===== src/rtl/bcd_conv_param_if.sv =====
// Handshake and result bundle for the binary-to-BCD converter.
// The slave side is the converter; the master side is whoever feeds it and consumes results.
interface bcd_conv_param_if #(
  parameter int unsigned BIN_W  = 32,
  parameter int unsigned DIGITS = 10
);
  logic                  in_valid;
  logic                  in_ready;
  logic [BIN_W-1:0]      data_in;
  logic                  out_valid;
  logic                  out_ready;
  logic [4*DIGITS-1:0]   bcd;
  logic                  neg;
  logic                  ovf;
  logic [DIGITS-1:0]     blank;

  modport master (
    output in_valid, data_in, out_ready,
    input  in_ready, out_valid, bcd, neg, ovf, blank
  );

  modport slave (
    input  in_valid, data_in, out_ready,
    output in_ready, out_valid, bcd, neg, ovf, blank
  );
endinterface


===== src/rtl/bcd_conv_param.sv =====
// Handshaked binary-to-BCD converter: single-phase double-dabble, one input bit per cycle.
// Optional two's-complement input (sign + magnitude), sticky overflow and leading-zero blank mask.
module bcd_conv_param #(
  parameter int unsigned BIN_W  = 32,
  parameter int unsigned DIGITS = 10,
  parameter bit          SIGNED = 1'b0
) (
  input logic             sys_clk,
  input logic             sys_rst,
  bcd_conv_param_if.slave bus
);

  localparam int unsigned BCD_W = 4 * DIGITS;
  localparam int unsigned CNT_W = $clog2(BIN_W);
  localparam logic [DIGITS-1:0] BLANK_RST = ~(DIGITS'(1));

  typedef enum logic [1:0] {StIdle, StConv, StDone} state_e;

  state_e             state_q;
  logic [BIN_W-1:0]   bin_q;
  logic [BCD_W-1:0]   work_q;
  logic [CNT_W-1:0]   cnt_q;
  logic               ovf_acc_q;
  logic               sign_q;
  logic [BCD_W-1:0]   bcd_q;
  logic               neg_q;
  logic               ovf_q;
  logic [DIGITS-1:0]  blank_q;

  logic [BIN_W-1:0]   mag_in;
  logic               sign_in;
  logic [BCD_W-1:0]   corrected;
  logic [BCD_W-1:0]   shifted;
  logic               top_bit;
  logic [DIGITS-1:0]  blank_next;
  logic               zero_run;

  // Negative inputs load their magnitude; the most negative value maps to 2^(BIN_W-1) exactly.
  assign sign_in = SIGNED & bus.data_in[BIN_W-1];
  assign mag_in  = sign_in ? (~bus.data_in + BIN_W'(1)) : bus.data_in;

  // Add-3 correction on every digit above 4 ahead of the shift.
  always_comb begin
    corrected = work_q;
    for (int i = 0; i < int'(DIGITS); i++) begin
      if (work_q[4*i +: 4] > 4'd4) begin
        corrected[4*i +: 4] = work_q[4*i +: 4] + 4'd3;
      end
    end
  end

  assign shifted = {corrected[BCD_W-2:0], bin_q[BIN_W-1]};
  // A one leaving the top digit means the value reached 10^DIGITS.
  assign top_bit = corrected[BCD_W-1];

  // Blank mask from the final digits: a bit is set while all digits at and above it are zero.
  always_comb begin
    zero_run   = 1'b1;
    blank_next = '0;
    for (int i = int'(DIGITS) - 1; i >= 1; i--) begin
      zero_run      = zero_run & (shifted[4*i +: 4] == 4'd0);
      blank_next[i] = zero_run;
    end
  end

  // Control FSM, iteration datapath and registered result.
  always_ff @(posedge sys_clk) begin
    if (sys_rst) begin
      state_q   <= StIdle;
      bin_q     <= '0;
      work_q    <= '0;
      cnt_q     <= '0;
      ovf_acc_q <= 1'b0;
      sign_q    <= 1'b0;
      bcd_q     <= '0;
      neg_q     <= 1'b0;
      ovf_q     <= 1'b0;
      blank_q   <= BLANK_RST;
    end else begin
      unique case (state_q)
        StIdle: begin
          if (bus.in_valid) begin
            bin_q     <= mag_in;
            sign_q    <= sign_in;
            work_q    <= '0;
            ovf_acc_q <= 1'b0;
            cnt_q     <= '0;
            state_q   <= StConv;
          end
        end
        StConv: begin
          bin_q     <= {bin_q[BIN_W-2:0], 1'b0};
          work_q    <= shifted;
          ovf_acc_q <= ovf_acc_q | top_bit;
          cnt_q     <= cnt_q + CNT_W'(1);
          if (cnt_q == CNT_W'(BIN_W - 1)) begin
            bcd_q   <= shifted;
            neg_q   <= sign_q;
            ovf_q   <= ovf_acc_q | top_bit;
            blank_q <= blank_next;
            state_q <= StDone;
          end
        end
        StDone: begin
          if (bus.out_ready) begin
            state_q <= StIdle;
          end
        end
        default: state_q <= StIdle;
      endcase
    end
  end

  assign bus.in_ready  = (state_q == StIdle);
  assign bus.out_valid = (state_q == StDone);
  assign bus.bcd       = bcd_q;
  assign bus.neg       = neg_q;
  assign bus.ovf       = ovf_q;
  assign bus.blank     = blank_q;

endmodule


===== src/flat_wrapper.sv =====
// flat-port wrapper written by rule: the top's interface ports become plain ports
module bcd_conv_param_flat 
#(
  parameter int unsigned BIN_W  = 32,
  parameter int unsigned DIGITS = 10,
  parameter bit          SIGNED = 1'b0
)
  (sys_clk, sys_rst, bus_in_valid, bus_data_in, bus_out_ready, bus_in_ready, bus_out_valid, bus_bcd, bus_neg, bus_ovf, bus_blank);
  bcd_conv_param_if #(.BIN_W(BIN_W), .DIGITS(DIGITS)) bus_i ();
  input logic sys_clk;
  input logic sys_rst;
  input wire logic [$bits(bus_i.in_valid)-1:0] bus_in_valid;
  input wire logic [$bits(bus_i.data_in)-1:0] bus_data_in;
  input wire logic [$bits(bus_i.out_ready)-1:0] bus_out_ready;
  output wire logic [$bits(bus_i.in_ready)-1:0] bus_in_ready;
  output wire logic [$bits(bus_i.out_valid)-1:0] bus_out_valid;
  output wire logic [$bits(bus_i.bcd)-1:0] bus_bcd;
  output wire logic [$bits(bus_i.neg)-1:0] bus_neg;
  output wire logic [$bits(bus_i.ovf)-1:0] bus_ovf;
  output wire logic [$bits(bus_i.blank)-1:0] bus_blank;
  assign bus_i.in_valid = bus_in_valid;
  assign bus_i.data_in = bus_data_in;
  assign bus_i.out_ready = bus_out_ready;
  assign bus_in_ready = bus_i.in_ready;
  assign bus_out_valid = bus_i.out_valid;
  assign bus_bcd = bus_i.bcd;
  assign bus_neg = bus_i.neg;
  assign bus_ovf = bus_i.ovf;
  assign bus_blank = bus_i.blank;
  bcd_conv_param #(.BIN_W(BIN_W), .DIGITS(DIGITS), .SIGNED(SIGNED)) u_core (.sys_clk(sys_clk), .sys_rst(sys_rst), .bus(bus_i));
endmodule

===== config.mk =====
export PLATFORM = asap7
export DESIGN_NAME = bcd_conv_param_flat
export DESIGN_NICKNAME = d
export VERILOG_FILES = /design/src/rtl/bcd_conv_param_if.sv /design/src/rtl/bcd_conv_param.sv /design/src/flat_wrapper.sv
export SDC_FILE = /design/constraint.sdc
export NUM_CORES = 1
export LEC_CHECK = 0
export ABC_CLOCK_PERIOD_IN_PS = 200
export CAP_MARGIN = 30
export CORE_ASPECT_RATIO = 0.9
export CORE_MARGIN = 1
export CORE_UTILIZATION = 55
export CORNER = BC
export DETAILED_ROUTE_END_ITERATION = 10
export DONT_BUFFER_PORTS = 1
export GPL_TIMING_DRIVEN = 0
export PLACE_DENSITY = 0.76
export SYNTH_ARGS = -nofsm -noshare
export SYNTH_HDL_FRONTEND = slang
export SYNTH_SLANG_ARGS = --single-unit

===== constraint.sdc =====
# times in ps, capacitances in fF
create_clock -name sys_clk -period 200 [get_ports sys_clk]
set_input_delay 10 -clock sys_clk [delete_from_list [all_inputs] [get_ports sys_clk]]
set_output_delay 10 -clock sys_clk [all_outputs]
set_load 2 [all_outputs]

After elaboration in Yosys (flattened, before gate mapping)
Index checks and enable logic that the tools add are counted.
{"block": "word_totals", "ff_bits": 130, "out_inout_bits": 54, "input_bits": 36, "word_cells": 80}
{"block": "op_classes", "eq_ne": 6, "muxes": 22, "n_lt_le_gt_ge": 10, "bitwise": 9, "n_reduce_logical": 14, "n_addsub": 11}
{"op": "40-bit one-hot mux with 2 select lines", "n": 1}
{"op": "32-bit one-hot mux with 2 select lines", "n": 1}
{"op": "4-bit by 2-bit adder with 4-bit output (second input constant)", "n": 10}
{"op": "4-bit by 3-bit > comparator with 1-bit output (second input constant)", "n": 10}
{"op": "4-bit 2-to-1 mux", "n": 10}
{"op": "40-bit 2-to-1 mux", "n": 1}
{"op": "4-bit zero test", "n": 9}
{"op": "32-bit 2-to-1 mux", "n": 1}
{"op": "5-bit one-hot mux with 2 select lines", "n": 1}
{"op": "1-bit bitwise AND", "n": 8}
{"op": "2-bit 2-to-1 mux", "n": 3}
{"op": "2-bit one-hot mux with 3 select lines", "n": 1}
{"op": "5-bit by 1-bit adder with 5-bit output (second input constant)", "n": 1}
{"op": "5-bit equality test (second input constant)", "n": 1}
{"op": "5-bit 2-to-1 mux", "n": 1}
{"op": "2-bit inequality test (second input constant)", "n": 2}
{"op": "2-bit AND reduction", "n": 2}
{"op": "3-bit AND reduction", "n": 1}
{"op": "2-bit by 1-bit equality test with 1-bit output (second input constant)", "n": 1}
{"op": "2-bit equality test (second input constant)", "n": 1}
{"op": "2-bit zero test", "n": 1}
{"op": "2-bit by 1-bit inequality test with 1-bit output (second input constant)", "n": 1}
{"op": "1-bit one-hot mux with 2 select lines", "n": 1}
{"op": "2-bit nonzero test", "n": 1}
{"op": "other kinds (2)", "n": 2}

Longest topological paths before layout
Gate-level depths: netlist of run 1.
{"block": "depth", "depth_word": 11, "ltp_mapped": 7, "depth_no_buf": 6}

Worst setup path before layout of run 1
No wires, ideal clock.
{"block": "synth_path", "path_kind": "register to register", "startpoint": "register u_core.cnt_q[0]", "endpoint": "register u_core.blank_q[1] (netlist: u_core.bus.blank[1])", "n_path_buf": 0, "setup_ps": 15.0, "synth_period_minus_slack_ps": 207.0, "arrival_time_ps": 191.9, "setup_slack_ps": -7.0, "path_stages_with_launch": 7, "path_cell_list": "DFFHQNx1 NOR3x1 AND5x1 OA211x2 AND4x1 AND5x1 AO21x2"}
{"block": "synth_via", "elab_chain_len": 2}
{"item": "start: declaration", "line_no": "bcd_conv_param.sv:22", "source": "logic [CNT_W-1:0] cnt_q;"}
{"item": "start signal: assignment", "line_no": "bcd_conv_param.sv:95", "source": "cnt_q <= cnt_q + CNT_W'(1);"}
{"item": "5-bit equality test", "line_no": "bcd_conv_param.sv:96", "source": "if (cnt_q == CNT_W'(BIN_W - 1)) begin"}
{"item": "2-bit AND reduction (no line)"}
{"item": "end signal: assignment", "line_no": "bcd_conv_param.sv:100", "source": "blank_q <= blank_next;"}
{"item": "end: declaration", "line_no": "bcd_conv_param.sv:28", "source": "logic [DIGITS-1:0] blank_q;"}
No other way between the ends.
A chain may end at the register's enable or synchronous reset.

Worst setup path after layout of run 1
{"block": "layout_path", "startpoint": "register u_core.work_q[38]", "endpoint": "register u_core.blank_q[3] (netlist: u_core.bus.blank[3])"}
{"block": "layout_via", "elab_chain_len": 9}
{"item": "start: declaration", "line_no": "bcd_conv_param.sv:21", "source": "logic [BCD_W-1:0] work_q;"}
{"item": "start signal: assignment", "line_no": "bcd_conv_param.sv:93", "source": "work_q <= shifted;"}
{"item": "4-bit by 2-bit adder with 4-bit output or 4-bit by 3-bit > comparator with 1-bit output (tied branches)", "line_no": "bcd_conv_param.sv:47, bcd_conv_param.sv:46"}
{"item": "4-bit 2-to-1 mux (*)", "line_no": "bcd_conv_param.sv:46", "source": "if (work_q[4*i +: 4] > 4'd4) begin"}
{"item": "4-bit zero test (*)", "line_no": "bcd_conv_param.sv:61", "source": "zero_run = zero_run & (shifted[4*i +: 4] == 4'd0);"}
{"item": "1-bit bitwise AND (*) (6 in a row)", "line_no": "bcd_conv_param.sv:61"}
Every way passes the cells marked *; elsewhere a longest branch is shown, timed or not.

==> results.tsv, run 1 <==
stage	metric	value	unit
place	pre-CTS worst setup slack	-24.2	ps
route	first-pass iteration count of the detailed router	4	
worst_setup_path	CP Class	reg2reg	
route	final wirelength	2040	um
synth	synthesized cell area	95.5	um^2
place	Routability Congestion	0.573	
clocking	H-tree Lvls	4	
route	Remaining DRCs	0	
clocking	root buffer selected by CTS	BUFx4_ASAP7_75t_R	
place	Cell Area, Placed	98.4	um^2
worst_setup_path	Critical path destination	u_core.bus.blank[3]$_SDFFE_PP1P_	
route	antenna violation net count after detailed routing	0	
route	DR WL M3	979	um
clocking	number of CTS-inserted buffers	17	
layout	P&R area growth vs syn	21.1	%
floorplan	DIE AREA	230	um^2
timing	unrepaired setup endpoints after global routing	yes	
power_and_ir_drop	internal power	1950	uW
power_and_ir_drop	fraction of power consumed by combinational cells	8.3	%
worst_setup_path	worst r2r src	u_core.work_q[38]$_SDFFE_PP0P_	
flow_run	Maximum Capacitance Violations	0	
global_routing	via count of the first global-routing pass	6603	
worst_hold_path	type of the tightest min-delay check	in2reg	
timing	pins over their slew limit	0	
power_and_ir_drop	power share of the sequential group	41.2	%
layout	most frequent standard cell in the layout excluding fill and tap cells	BUFx2_ASAP7_75t_R	
clocking	TritonCTS clock tree	done	
route	total via count in the routed design	7211	
route	via density per instance	7.43	
route	number of DRC markers after the initial detailed-route iteration	194	
worst_setup_path	Max FO, Critical Path	5	
route	Routed M4 length	208	um
power_and_ir_drop	net switching share of the total power	21.5	%
power_and_ir_drop	power density over cell area	21500	mW/mm^2
synth	number of different library cells in the post-synthesis netlist	33	
layout	highest-count cells in the layout ignoring fill and taps	BUFx2_ASAP7_75t_R (147), DFFHQNx1_ASAP7_75t_R (118), NAND2x1_ASAP7_75t_R (82), INVx1_ASAP7_75t_R (77), OA211x2_ASAP7_75t_R (74)	
timing	Final Cycle Share	101	%
worst_setup_path	Worst Path Required	252	ps
timing	worst max-slew margin expressed relative to the limit	84.7	%
place	hpwl dp	1350	um
timing	Clock Skew	3.74	ps
timing	worst hold slack	2.53	ps
synth	post-synthesis area per instance	0.134	um^2
timing	final critical-path setup slack	-1.85	ps
layout	cell area after layout	116	um^2
worst_setup_path	launching element type of the critical path	flop	
run_status	violated checks	setup timing	
global_routing	global router's overall resource usage	11.0	%
timing	slew of the pin with the lowest slew margin	48.9	ps
layout	total area of multi-input combinational cells	49.7	um^2
worst_setup_path	type of destination of the critical path	flop	
timing	setup TNS	-6.44	ps
floorplan	core area	168	um^2
floorplan	number of standard-cell rows in the floorplan	45	
clocking	clock insertion delay at the later pin of the skew report	62	ps
power_and_ir_drop	Pwr Total	2490	uW
worst_hold_path	hold depth	6	
timing	clock period minus worst slack	202	ps
layout	share of cells above drive strength 1	47.3	%
layout	antenna diode count	0	
timing	count of final hold-check violations	0	
floorplan	die span in y	14.5	um
synth	Yosys warning total	1	
timing	maximum achievable frequency	4.95	GHz
clocking	clock sink count	130	
global_routing	pin count of the biggest net entering global routing	17	
worst_setup_path	start point of the critical path	u_core.work_q[38]$_SDFFE_PP0P_	
global_routing	global-route wire length before repair	3240	um
layout	area occupied by registers	38.1	um^2
worst_setup_path	Reg2Reg Setup Slack	-2	ps
worst_setup_path	worst reg2reg path depth	7	
worst_setup_path	Crit Reg-Reg Endpoint	u_core.bus.blank[3]$_SDFFE_PP1P_	
power_and_ir_drop	net switching power figure	534	uW
floorplan	Initial Util	56.8	%
synth	count of state elements after synthesis	130	
layout	filler cell count	783	
floorplan	overall die width	15.9	um
synth	sequential share of the synthesized area	39.7	%
global_routing	GRT Residual Overflow	0	
clocking	Clock Path Buffers	2	
power_and_ir_drop	static leakage	0.0780	uW
worst_setup_path	crit path DAT	254	ps
floorplan	boundary pin count	90	
route	routed length on M2	772	um
clocking	post-CTS clock slew at the launch and capture registers of the worst setup and hold paths	12	ps
route	Routed wire per std cell	2.10	um
layout	Final Net Count	904	
place	number of port buffers	0	
run_status	result of the run	complete, but fails checks	
power_and_ir_drop	proportion of power drawn by the clock network	50.5	%
power_and_ir_drop	worst ir drop on vdd	8.30	mV
timing	final count of negative-setup-slack endpoints	4	
synth	synthesized instance count	715	
## routing by layer
layer  track usage [%]  share of wire [%]  up-vias
M6                   0                  0        0
M2                25.4                 38     3888
M1                   -                  -     2764
M3                21.3                 48      471
M7                   0                  0        -
M4                3.65                 10       86
M5                3.35                3.9        2
## metrics by stage
step,utilization [%],cells
after CTS,68.5,967
after floorplan,-,716
after detailed placement,58.6,806
after global routing,68.8,971
after global placement,58.6,806
final,68.8,971
## critical path, cell delays in order, from the launching register on
cell                  delay [ps]
DFFHQNx1_ASAP7_75t_R          39
BUFx6f_ASAP7_75t_R            15
AND3x1_ASAP7_75t_R            17
OA21x2_ASAP7_75t_R            17
AND4x1_ASAP7_75t_R            26
AND5x2_ASAP7_75t_R            31
AND4x1_ASAP7_75t_R            28
AO31x2_ASAP7_75t_R            16
## sequential cells by signal, summed over array words and instances, names as in the netlist
register	flops
u_core.cnt_q	5
u_core.bus.bcd	40
u_core.ovf_acc_q	1
u_core.bus.blank	9
u_core.bus.ovf	1
u_core.bin_q	32
u_core.work_q	40
u_core.state_q	2
## synth_stat cells, drive strengths merged
| master | n | share of area [%] |
|---|---|---|
| AND2 | 43 | 3.9 |
| AND3 | 8 | 0.73 |
| AND4 | 10 | 1.1 |
| AND5 | 4 | 0.67 |
| AO21 | 47 | 4.4 |
| AO22 | 2 | 0.27 |
| AO221 | 1 | 0.15 |
| AO31 | 1 | 0.24 |
| AOI21 | 6 | 0.73 |
| AOI211 | 39 | 7.1 |
| BUF | 63 | 5.3 |
| DFFHQN | 130 | 40 |
| INV | 79 | 3.6 |
| NAND2 | 84 | 7.7 |
| NAND3 | 6 | 1.0 |
| NOR2 | 18 | 1.6 |
| NOR3 | 1 | 0.17 |
| OA21 | 24 | 2.6 |
| OA211 | 74 | 9.0 |
| OA22 | 2 | 0.31 |
| OAI21 | 3 | 0.37 |
| OAI22 | 33 | 5.0 |
| OR2 | 9 | 0.82 |
| OR3 | 14 | 1.3 |
| OR4 | 2 | 0.21 |
| TIELO | 1 | 0.046 |
| XNOR2 | 11 | 1.9 |
## final cells by class
type / instances / share of cell area, %
inverters: 79 / 3.01
multi-input cells: 442 / 42.9
flip-flops and latches: 130 / 32.9
tie cells: 2 / 0.0757
repair buffers: 133 / 8.91
clock inverters: 3 / 0.189
plain buffers: 63 / 4.45
clock buffers: 29 / 5.21
well taps: 90 / 2.27
## repair_timing
action,4_1_cts,5_1_grt
gates resized for setup,15,10
hold buffers,103,0
endpoints found under the hold margin,45,0
pin swaps,5,1
endpoints found under the setup margin,45,61
setup buffers,26,4
## cells by family after synthesis
group           share of synthesized area, %
flops                                   39.7
buf+inv                                 8.87
other cells                           0.0458
simple gates                            19.3
xor+xnor                                1.86
compound gates                          30.2
## power groups by stage
stage	Clock [uW]	Sequential (uW)	Combinational, uW
6_report	1260	1030	206
5_1_grt	1290	1030	214
4_1_cts	1260	1030	202
3_5_place_dp	0	1060	151
3_3_place_gp	0	1050	149
2_1_floorplan	0	1050	135
## worst min path at each step
| stage | start | to | slack, ps |
|---|---|---|---|
| 2_1_floorplan | bus_out_ready | u_core.state_q[1]$_SDFFE_PP0P_ | 18 |
| 3_3_place_gp | bus_out_ready | u_core.state_q[1]$_SDFFE_PP0P_ | 18 |
| 3_5_place_dp | bus_out_ready | u_core.state_q[1]$_SDFFE_PP0P_ | 19 |
| 4_1_cts | bus_data_in[23] | u_core.bin_q[23]$_SDFFE_PP0P_ | 0.2 |
| 5_1_grt | bus_data_in[7] | u_core.bin_q[7]$_SDFFE_PP0P_ | 0.5 |
| 6_report | bus_data_in[8] | u_core.bin_q[8]$_SDFFE_PP0P_ | 3 |
(Power assumes the default switching activity.)
==> run 2: changes to the inputs <==
--- a/config.mk
+++ b/config.mk
@@ -14,7 +14,9 @@
 export DETAILED_ROUTE_END_ITERATION = 10
 export DONT_BUFFER_PORTS = 1
 export GPL_TIMING_DRIVEN = 0
+export HOLD_SLACK_MARGIN = 5.0
 export PLACE_DENSITY = 0.76
+export SETUP_SLACK_MARGIN = 2.0
 export SYNTH_ARGS = -nofsm -noshare
 export SYNTH_HDL_FRONTEND = slang
 export SYNTH_SLANG_ARGS = --single-unit
==> run 2 against run 1 <==
Compared with the run above: largest cell class unchanged; final area rose by 2.2%; final cell count increased by 3.4%; combinational power grew 9%; the run still ends with setup timing unresolved; fmax shrank 0.23%; clock skew increased by 0.14 ps; global-route usage is 0.53 points higher; largest power group unchanged; hold slack improved by 10 ps; clock-buffer cell count unchanged.
==> results.tsv, run 2 (synthesis gave the netlist of run 1 again) <==
stage	metric	value	unit	change
run_status	result of the run	complete, but fails checks		
run_status	violated checks	setup timing		
layout	Final Net Count	937		+3.7%
timing	count of final hold-check violations	0		unchanged
timing	Clock Skew	3.87	ps	+0.136 ps
global_routing	global-route wire length before repair	3390	um	+4.6%
layout	share of cells above drive strength 1	49.2	%	+1.9 points
worst_setup_path	Reg2Reg Setup Slack	-2	ps	about the same
floorplan	die span in y	14.5	um	unchanged
global_routing	pin count of the biggest net entering global routing	17		unchanged
place	Inst Count DP	806		unchanged
timing	maximum achievable frequency	4.94	GHz	-0.23%
clocking	Clock Path Buffers	2		unchanged
flow_run	Maximum Capacitance Violations	0		unchanged
worst_setup_path	type of destination of the critical path	flop		
route	Routed wire per std cell	2.12	um	+1.1%
worst_setup_path	crit path DAT	255	ps	about the same
timing	clock period minus worst slack	202	ps	+0.475 ps
layout	antenna diode count	0		unchanged
global_routing	global router's overall resource usage	11.5	%	+0.53 points
place	Routability Congestion	0.573		unchanged
global_routing	GRT Residual Overflow	0		unchanged
power_and_ir_drop	static leakage	0.0795	uW	+2.0%
power_and_ir_drop	power density over cell area	21200	mW/mm^2	-1.4%
clocking	H-tree Lvls	4		unchanged
layout	Core Util, Final	70.3	%	+1.5 points
timing	unrepaired setup endpoints after global routing	yes		
power_and_ir_drop	worst ir drop on vdd	8.30	mV	about the same
worst_setup_path	Worst Path Required	253	ps	about the same
timing	final count of negative-setup-slack endpoints	4		unchanged
worst_setup_path	CP Class	reg2reg		
floorplan	DIE AREA	230	um^2	unchanged
route	Remaining DRCs	0		unchanged
place	hpwl dp	1350	um	unchanged
clocking	post-CTS clock slew at the launch and capture registers of the worst setup and hold paths	13	ps	about the same
timing	setup TNS	-8.22	ps	-1.78 ps
floorplan	core area	168	um^2	unchanged
place	number of port buffers	0		unchanged
global_routing	via count of the first global-routing pass	6869		+4.0%
floorplan	boundary pin count	90		unchanged
route	number of DRC markers after the initial detailed-route iteration	200		+3.1%
timing	Final Cycle Share	101	%	+0.24 points
floorplan	number of standard-cell rows in the floorplan	45		unchanged
worst_setup_path	Max FO, Critical Path	5		unchanged
route	final wirelength	2130	um	+4.5%
worst_hold_path	type of the tightest min-delay check	in2reg		
worst_setup_path	launching element type of the critical path	flop		
timing	slew of the pin with the lowest slew margin	49.6	ps	+0.733 ps
clocking	TritonCTS clock tree	done		
clocking	number of CTS-inserted buffers	17		unchanged
timing	pins over their slew limit	0		unchanged
route	antenna violation net count after detailed routing	0		unchanged
route	via density per instance	7.40		-0.31%
clocking	root buffer selected by CTS	BUFx4_ASAP7_75t_R		
layout	most frequent standard cell in the layout excluding fill and tap cells	BUFx2_ASAP7_75t_R		
timing	worst max-slew margin expressed relative to the limit	84.5	%	-0.23 points
layout	non-filler cells in the finished layout	1004		+3.4%
layout	P&R area growth vs syn	23.8	%	
layout	highest-count cells in the layout ignoring fill and taps	BUFx2_ASAP7_75t_R (179), DFFHQNx1_ASAP7_75t_R (118), NAND2x1_ASAP7_75t_R (82), INVx1_ASAP7_75t_R (77), OA211x2_ASAP7_75t_R (74)		
timing	final critical-path setup slack	-2.33	ps	-0.475 ps
floorplan	overall die width	15.9	um	unchanged
floorplan	Initial Util	56.8	%	unchanged
route	total via count in the routed design	7433		+3.1%
route	first-pass iteration count of the detailed router	4		unchanged
clocking	clock sink count	130		unchanged
clocking	clock insertion delay at the later pin of the skew report	62	ps	about the same
-- run 2: changes by cell type in the layout (fill, tap and decap cells not counted) --
cell	change
BUFx2_ASAP7_75t_R	+32
BUFx4f_ASAP7_75t_R	+3
BUFx3_ASAP7_75t_R	-2
-- run 2: critical path, cell delays in order (launching register included) --
cell                  delay [ps]
DFFHQNx1_ASAP7_75t_R          39
BUFx6f_ASAP7_75t_R            15
AND3x1_ASAP7_75t_R            17
OA21x2_ASAP7_75t_R            17
AND4x1_ASAP7_75t_R            27
AND5x2_ASAP7_75t_R            31
AND4x1_ASAP7_75t_R            28
AO31x2_ASAP7_75t_R            16
-- run 2: cell type report --
type / count / area, um^2
clock buffer: 29 / 6.02
timing repair buffer: 166 / 12.7
clock inverter: 3 / 0.219
tap: 90 / 2.62
tie: 2 / 0.0875
multi-input combinational: 442 / 49.7
sequential: 130 / 38.1
buffer: 63 / 5.25
fill: 752 / 49.8
inverter: 79 / 3.48
-- run 2: worst paths after layout --
path | from | endpoint | cells past startpoint
worst max-delay path | u_core.work_q[38]$_SDFFE_PP0P_ | u_core.bus.blank[3]$_SDFFE_PP1P_ | 7
worst min-delay path | sys_rst | u_core.bus.bcd[38]$_SDFFE_PP0P_ | 5
worst max register to register | u_core.work_q[38]$_SDFFE_PP0P_ | u_core.bus.blank[3]$_SDFFE_PP1P_ | 7
worst min register to register | u_core.bin_q[5]$_SDFFE_PP0P_ | u_core.bin_q[6]$_SDFFE_PP0P_ | 1
-- run 2: where the power goes --
| group | internal (uW) | total, uW | leakage (uW) | switching (uW) |
|---|---|---|---|---|
| logic | 107 | 224 | 0.0521 | 117 |
| registers | 1010 | 1030 | 0.0215 | 16.1 |
| clock network | 848 | 1260 | 0.00590 | 409 |
| total | 1970 | 2510 | 0.0795 | 542 |
-- run 2: what timing repair did --
item                       in CTS  in global routing
setup endpoints to repair      45                 66
resized for setup              15                 14
hold endpoints to repair       52                  0
hold buffers                  136                  0
setup buffers                  26                  4
pin swaps                       5                  2
-- run 2: routing by layer --
layer	up-vias	GRT usage, %	share of wire [%]	routed length [um]
M6	0	0	0.047	1
M2	4075	25.9	37	791
M1	2831	-	-	-
M5	2	3.13	3.6	77
M3	424	23.3	50	1060
M4	101	3.77	9.4	201
M7	-	0	0	0
-- run 2: through the flow --
stage	area (um^2)	hold slack, ps	worst slack (ps)	power, uW
finish	118	12.7	-2.33	2510
floorplan	95.7	17.8	-2.04	1190
global placement	98.4	18.3	-20.8	1200
CTS	118	8.47	-2.21	2500
global route	118	11.9	-6.11	2550
detailed placement	98.4	18.6	-24.2	1210
==> run 3: changes to the inputs <==
--- a/config.mk
+++ b/config.mk
@@ -5,7 +5,7 @@
 export SDC_FILE = /design/constraint.sdc
 export NUM_CORES = 1
 export LEC_CHECK = 0
-export ABC_CLOCK_PERIOD_IN_PS = 200
+export ABC_CLOCK_PERIOD_IN_PS = 260
 export CAP_MARGIN = 30
 export CORE_ASPECT_RATIO = 0.9
 export CORE_MARGIN = 1
@@ -15,8 +15,9 @@
 export DONT_BUFFER_PORTS = 1
 export GPL_TIMING_DRIVEN = 0
 export HOLD_SLACK_MARGIN = 5.0
-export PLACE_DENSITY = 0.76
+export PLACE_DENSITY = 0.73
 export SETUP_SLACK_MARGIN = 2.0
 export SYNTH_ARGS = -nofsm -noshare
 export SYNTH_HDL_FRONTEND = slang
 export SYNTH_SLANG_ARGS = --single-unit
+export TNS_END_PERCENT = 20
==> constraint.sdc (replaced) <==
# times in ps, capacitances in fF
create_clock -name sys_clk -period 260 [get_ports sys_clk]
set_input_delay 13 -clock sys_clk [delete_from_list [all_inputs] [get_ports sys_clk]]
set_output_delay 13 -clock sys_clk [all_outputs]
set_load 2 [all_outputs]
==> run 3 against run 2 <==
Compared with the run above: the run now ends clean; sequential share of layout area rose by 1.3 points; die area did not move; global-route usage fell by 0.60 points; hold slack got worse by 6.9 ps; combinational power fell by 19%; sequential cell count did not move; critical path depth rose by 3; clock skew rose by 3.0 ps; core utilization fell by 3.0 points; final cell count fell by 3.0%; routed wire length fell by 4.7%.
==> results.tsv, run 3 (synthesis gave the netlist of run 1 again) <==
stage	metric	value	unit	change
route	number of DRC markers after the initial detailed-route iteration	182		-9.0%
worst_setup_path	worst reg2reg path depth	10		+3
clocking	post-CTS clock slew at the launch and capture registers of the worst setup and hold paths	12	ps	about the same
clocking	post-CTS setup buffer count	0		-100%
power_and_ir_drop	static leakage	0.0727	uW	-8.6%
worst_setup_path	Crit Reg-Reg Endpoint	u_core.bin_q[30]$_SDFFE_PP0P_		
place	number of port buffers	0		unchanged
clocking	root buffer selected by CTS	BUFx4_ASAP7_75t_R		
route	first-pass iteration count of the detailed router	4		unchanged
clocking	number of buffers added to fix hold violations after cts	136		unchanged
layout	filler cell count	802		+6.6%
global_routing	global-route wire length before repair	3240	um	-4.6%
place	pre-CTS worst setup slack	28.9	ps	+53.1 ps
worst_hold_path	hold wc startpoint	bus_in_valid		
floorplan	overall die width	15.9	um	unchanged
route	antenna violation net count after detailed routing	0		unchanged
power_and_ir_drop	power density over cell area	15700	mW/mm^2	-26%
floorplan	number of standard-cell rows in the floorplan	45		unchanged
timing	worst max-slew margin expressed relative to the limit	83.6	%	-0.91 points
worst_setup_path	worst r2r src	u_core.state_q[1]$_SDFFE_PP0P_		
worst_setup_path	launching element type of the critical path	flop		
worst_hold_path	hold depth	5		unchanged
floorplan	die span in y	14.5	um	unchanged
layout	most frequent standard cell in the layout excluding fill and tap cells	BUFx2_ASAP7_75t_R		
worst_setup_path	crit path DAT	286	ps	+32 ps
floorplan	core area	168	um^2	unchanged
route	Routed wire per std cell	2.09	um	-1.8%
floorplan	boundary pin count	90		unchanged
timing	count of final hold-check violations	0		unchanged
timing	slew of the pin with the lowest slew margin	52.5	ps	+2.90 ps
clocking	number of CTS-inserted buffers	17		unchanged
layout	Final Net Count	907		-3.2%
flow_run	Maximum Capacitance Violations	0		unchanged
worst_setup_path	series of cell instances along the critical path	BUFx2 -> AND2x2 -> BUFx2 -> BUFx2 -> NAND2x1 -> BUFx2 -> OA211x2 -> BUFx2 -> AOI211x1 -> BUFx2		
worst_hold_path	type of the tightest min-delay check	in2reg		
layout	highest-count cells in the layout ignoring fill and taps	BUFx2_ASAP7_75t_R (194), DFFHQNx1_ASAP7_75t_R (130), NAND2x1_ASAP7_75t_R (84), INVx1_ASAP7_75t_R (79), OA211x2_ASAP7_75t_R (74)		
route	Remaining DRCs	0		unchanged
route	total via count in the routed design	7116		-4.3%
timing	clock period minus worst slack	234	ps	+31.9 ps
timing	unrepaired setup endpoints after global routing	no		
route	via density per instance	7.31		-1.3%
timing	setup TNS	0	ps	+8.22 ps
power_and_ir_drop	Pwr Total	1770	uW	-29%
timing	Final Cycle Share	90.1	%	-11 points
floorplan	Initial Util	56.8	%	unchanged
worst_hold_path	hold path endpoint	u_core.work_q[35]$_SDFFE_PP0P_		
timing	pins over their slew limit	0		unchanged
route	final wirelength	2030	um	-4.7%
global_routing	via count of the first global-routing pass	6608		-3.8%
layout	P&R area growth vs syn	18.5	%	
worst_setup_path	Worst Path Required	312	ps	+60 ps
layout	antenna diode count	0		unchanged
worst_setup_path	Max stage delay cell, worst path	DFFHQNx1_ASAP7_75t_R		
clocking	clock insertion delay at the later pin of the skew report	65	ps	+3 ps
timing	final critical-path setup slack	25.8	ps	+28.1 ps
run_status	result of the run	completed		
clocking	CTS-repair resized insts	0		-15
worst_setup_path	cell type with the highest occurrence count on the critical path	BUFx2_ASAP7_75t_R		
clocking	TritonCTS clock tree	done		
worst_setup_path	CP Class	reg2reg		
worst_setup_path	CP peak stage delay	35	ps	-4 ps
global_routing	pin count of the biggest net entering global routing	17		unchanged
layout	share of cells above drive strength 1	45.1	%	-4.1 points
clocking	clock sink count	130		unchanged
timing	Clock Skew	6.84	ps	+2.97 ps
place	hpwl dp	1340	um	-0.69%
worst_setup_path	Max FO, Critical Path	10		+5
worst_setup_path	type of destination of the critical path	flop		
place	Routability Congestion	0.570		-0.54%
timing	maximum achievable frequency	4.27	GHz	-14%
power_and_ir_drop	worst ir drop on vdd	6.10	mV	-27%
worst_setup_path	Reg2Reg Setup Slack	26	ps	+28 ps
global_routing	GRT Residual Overflow	0		unchanged
clocking	H-tree Lvls	4		unchanged
timing	final count of negative-setup-slack endpoints	0		-4
clocking	Clock Path Buffers	2		unchanged
floorplan	DIE AREA	230	um^2	unchanged
global_routing	global router's overall resource usage	10.9	%	-0.60 points
run 3: critical path, delay by kind of cell (launching register included):
family | cells | cell delay, ps
AO/OA/AOI/OAI | 2 | 34
buffers and inverters | 6 | 124
AND/OR/NAND/NOR | 2 | 27
flip-flops | 1 | 35
run 3: worst max-delay path by stage:
stage,startpoint,end,slack [ps],cells after the start
after global placement,u_core.cnt_q[0]$_SDFFE_PP0P_,u_core.bus.blank[2]$_SDFFE_PP1P_,30,6
after CTS,u_core.state_q[1]$_SDFFE_PP0P_,u_core.bin_q[30]$_SDFFE_PP0P_,27,10
after global routing,u_core.state_q[1]$_SDFFE_PP0P_,u_core.bin_q[23]$_SDFFE_PP0P_,19,10
after detailed placement,u_core.cnt_q[0]$_SDFFE_PP0P_,u_core.bus.blank[2]$_SDFFE_PP1P_,29,6
final,u_core.state_q[1]$_SDFFE_PP0P_,u_core.bin_q[30]$_SDFFE_PP0P_,26,10
after floorplan,u_core.cnt_q[0]$_SDFFE_PP0P_,u_core.bus.blank[1]$_SDFFE_PP1P_,53,6
run 3: per-layer routing:
layer	track usage [%]	wire, um
M2	25.1	789
M3	21.9	993
M4	3.18	183
M5	2.92	64
M6	0	0
M7	0	0
run 3: stage by stage:
step | utilization [%] | cell area (um^2) | hold slack, ps | std cells
final | 67.3 | 113 | 5.78 | 974
after global routing | 67.3 | 113 | 5.13 | 974
after CTS | 67.3 | 113 | 5.96 | 974
after detailed placement | 58.4 | 98.1 | 21.6 | 806
after global placement | 58.4 | 98.1 | 21.5 | 806
after floorplan | - | 95.5 | 20.8 | 716
run 3: power by group:
part           switching (uW)  internal, uW  total (uW)
Combinational            90.4          91.0         181
Sequential               13.0           777         790
Clock                     297           506         803
run 3: layout make-up:
| type | instances | area, um^2 | area share (%) |
|---|---|---|---|
| Sequential cell | 130 | 37.9 | 33.5 |
| Multi-Input combinational cell | 442 | 49.0 | 43.3 |
| Clock inverter | 2 | 0.146 | 0.129 |
| Buffer | 63 | 5.02 | 4.43 |
| Inverter | 79 | 3.46 | 3.05 |
| Tap cell | 90 | 2.62 | 2.32 |
| Clock buffer | 30 | 4.93 | 4.36 |
| Tie cell | 2 | 0.0875 | 0.0773 |
| Timing Repair Buffer | 136 | 9.91 | 8.77 |
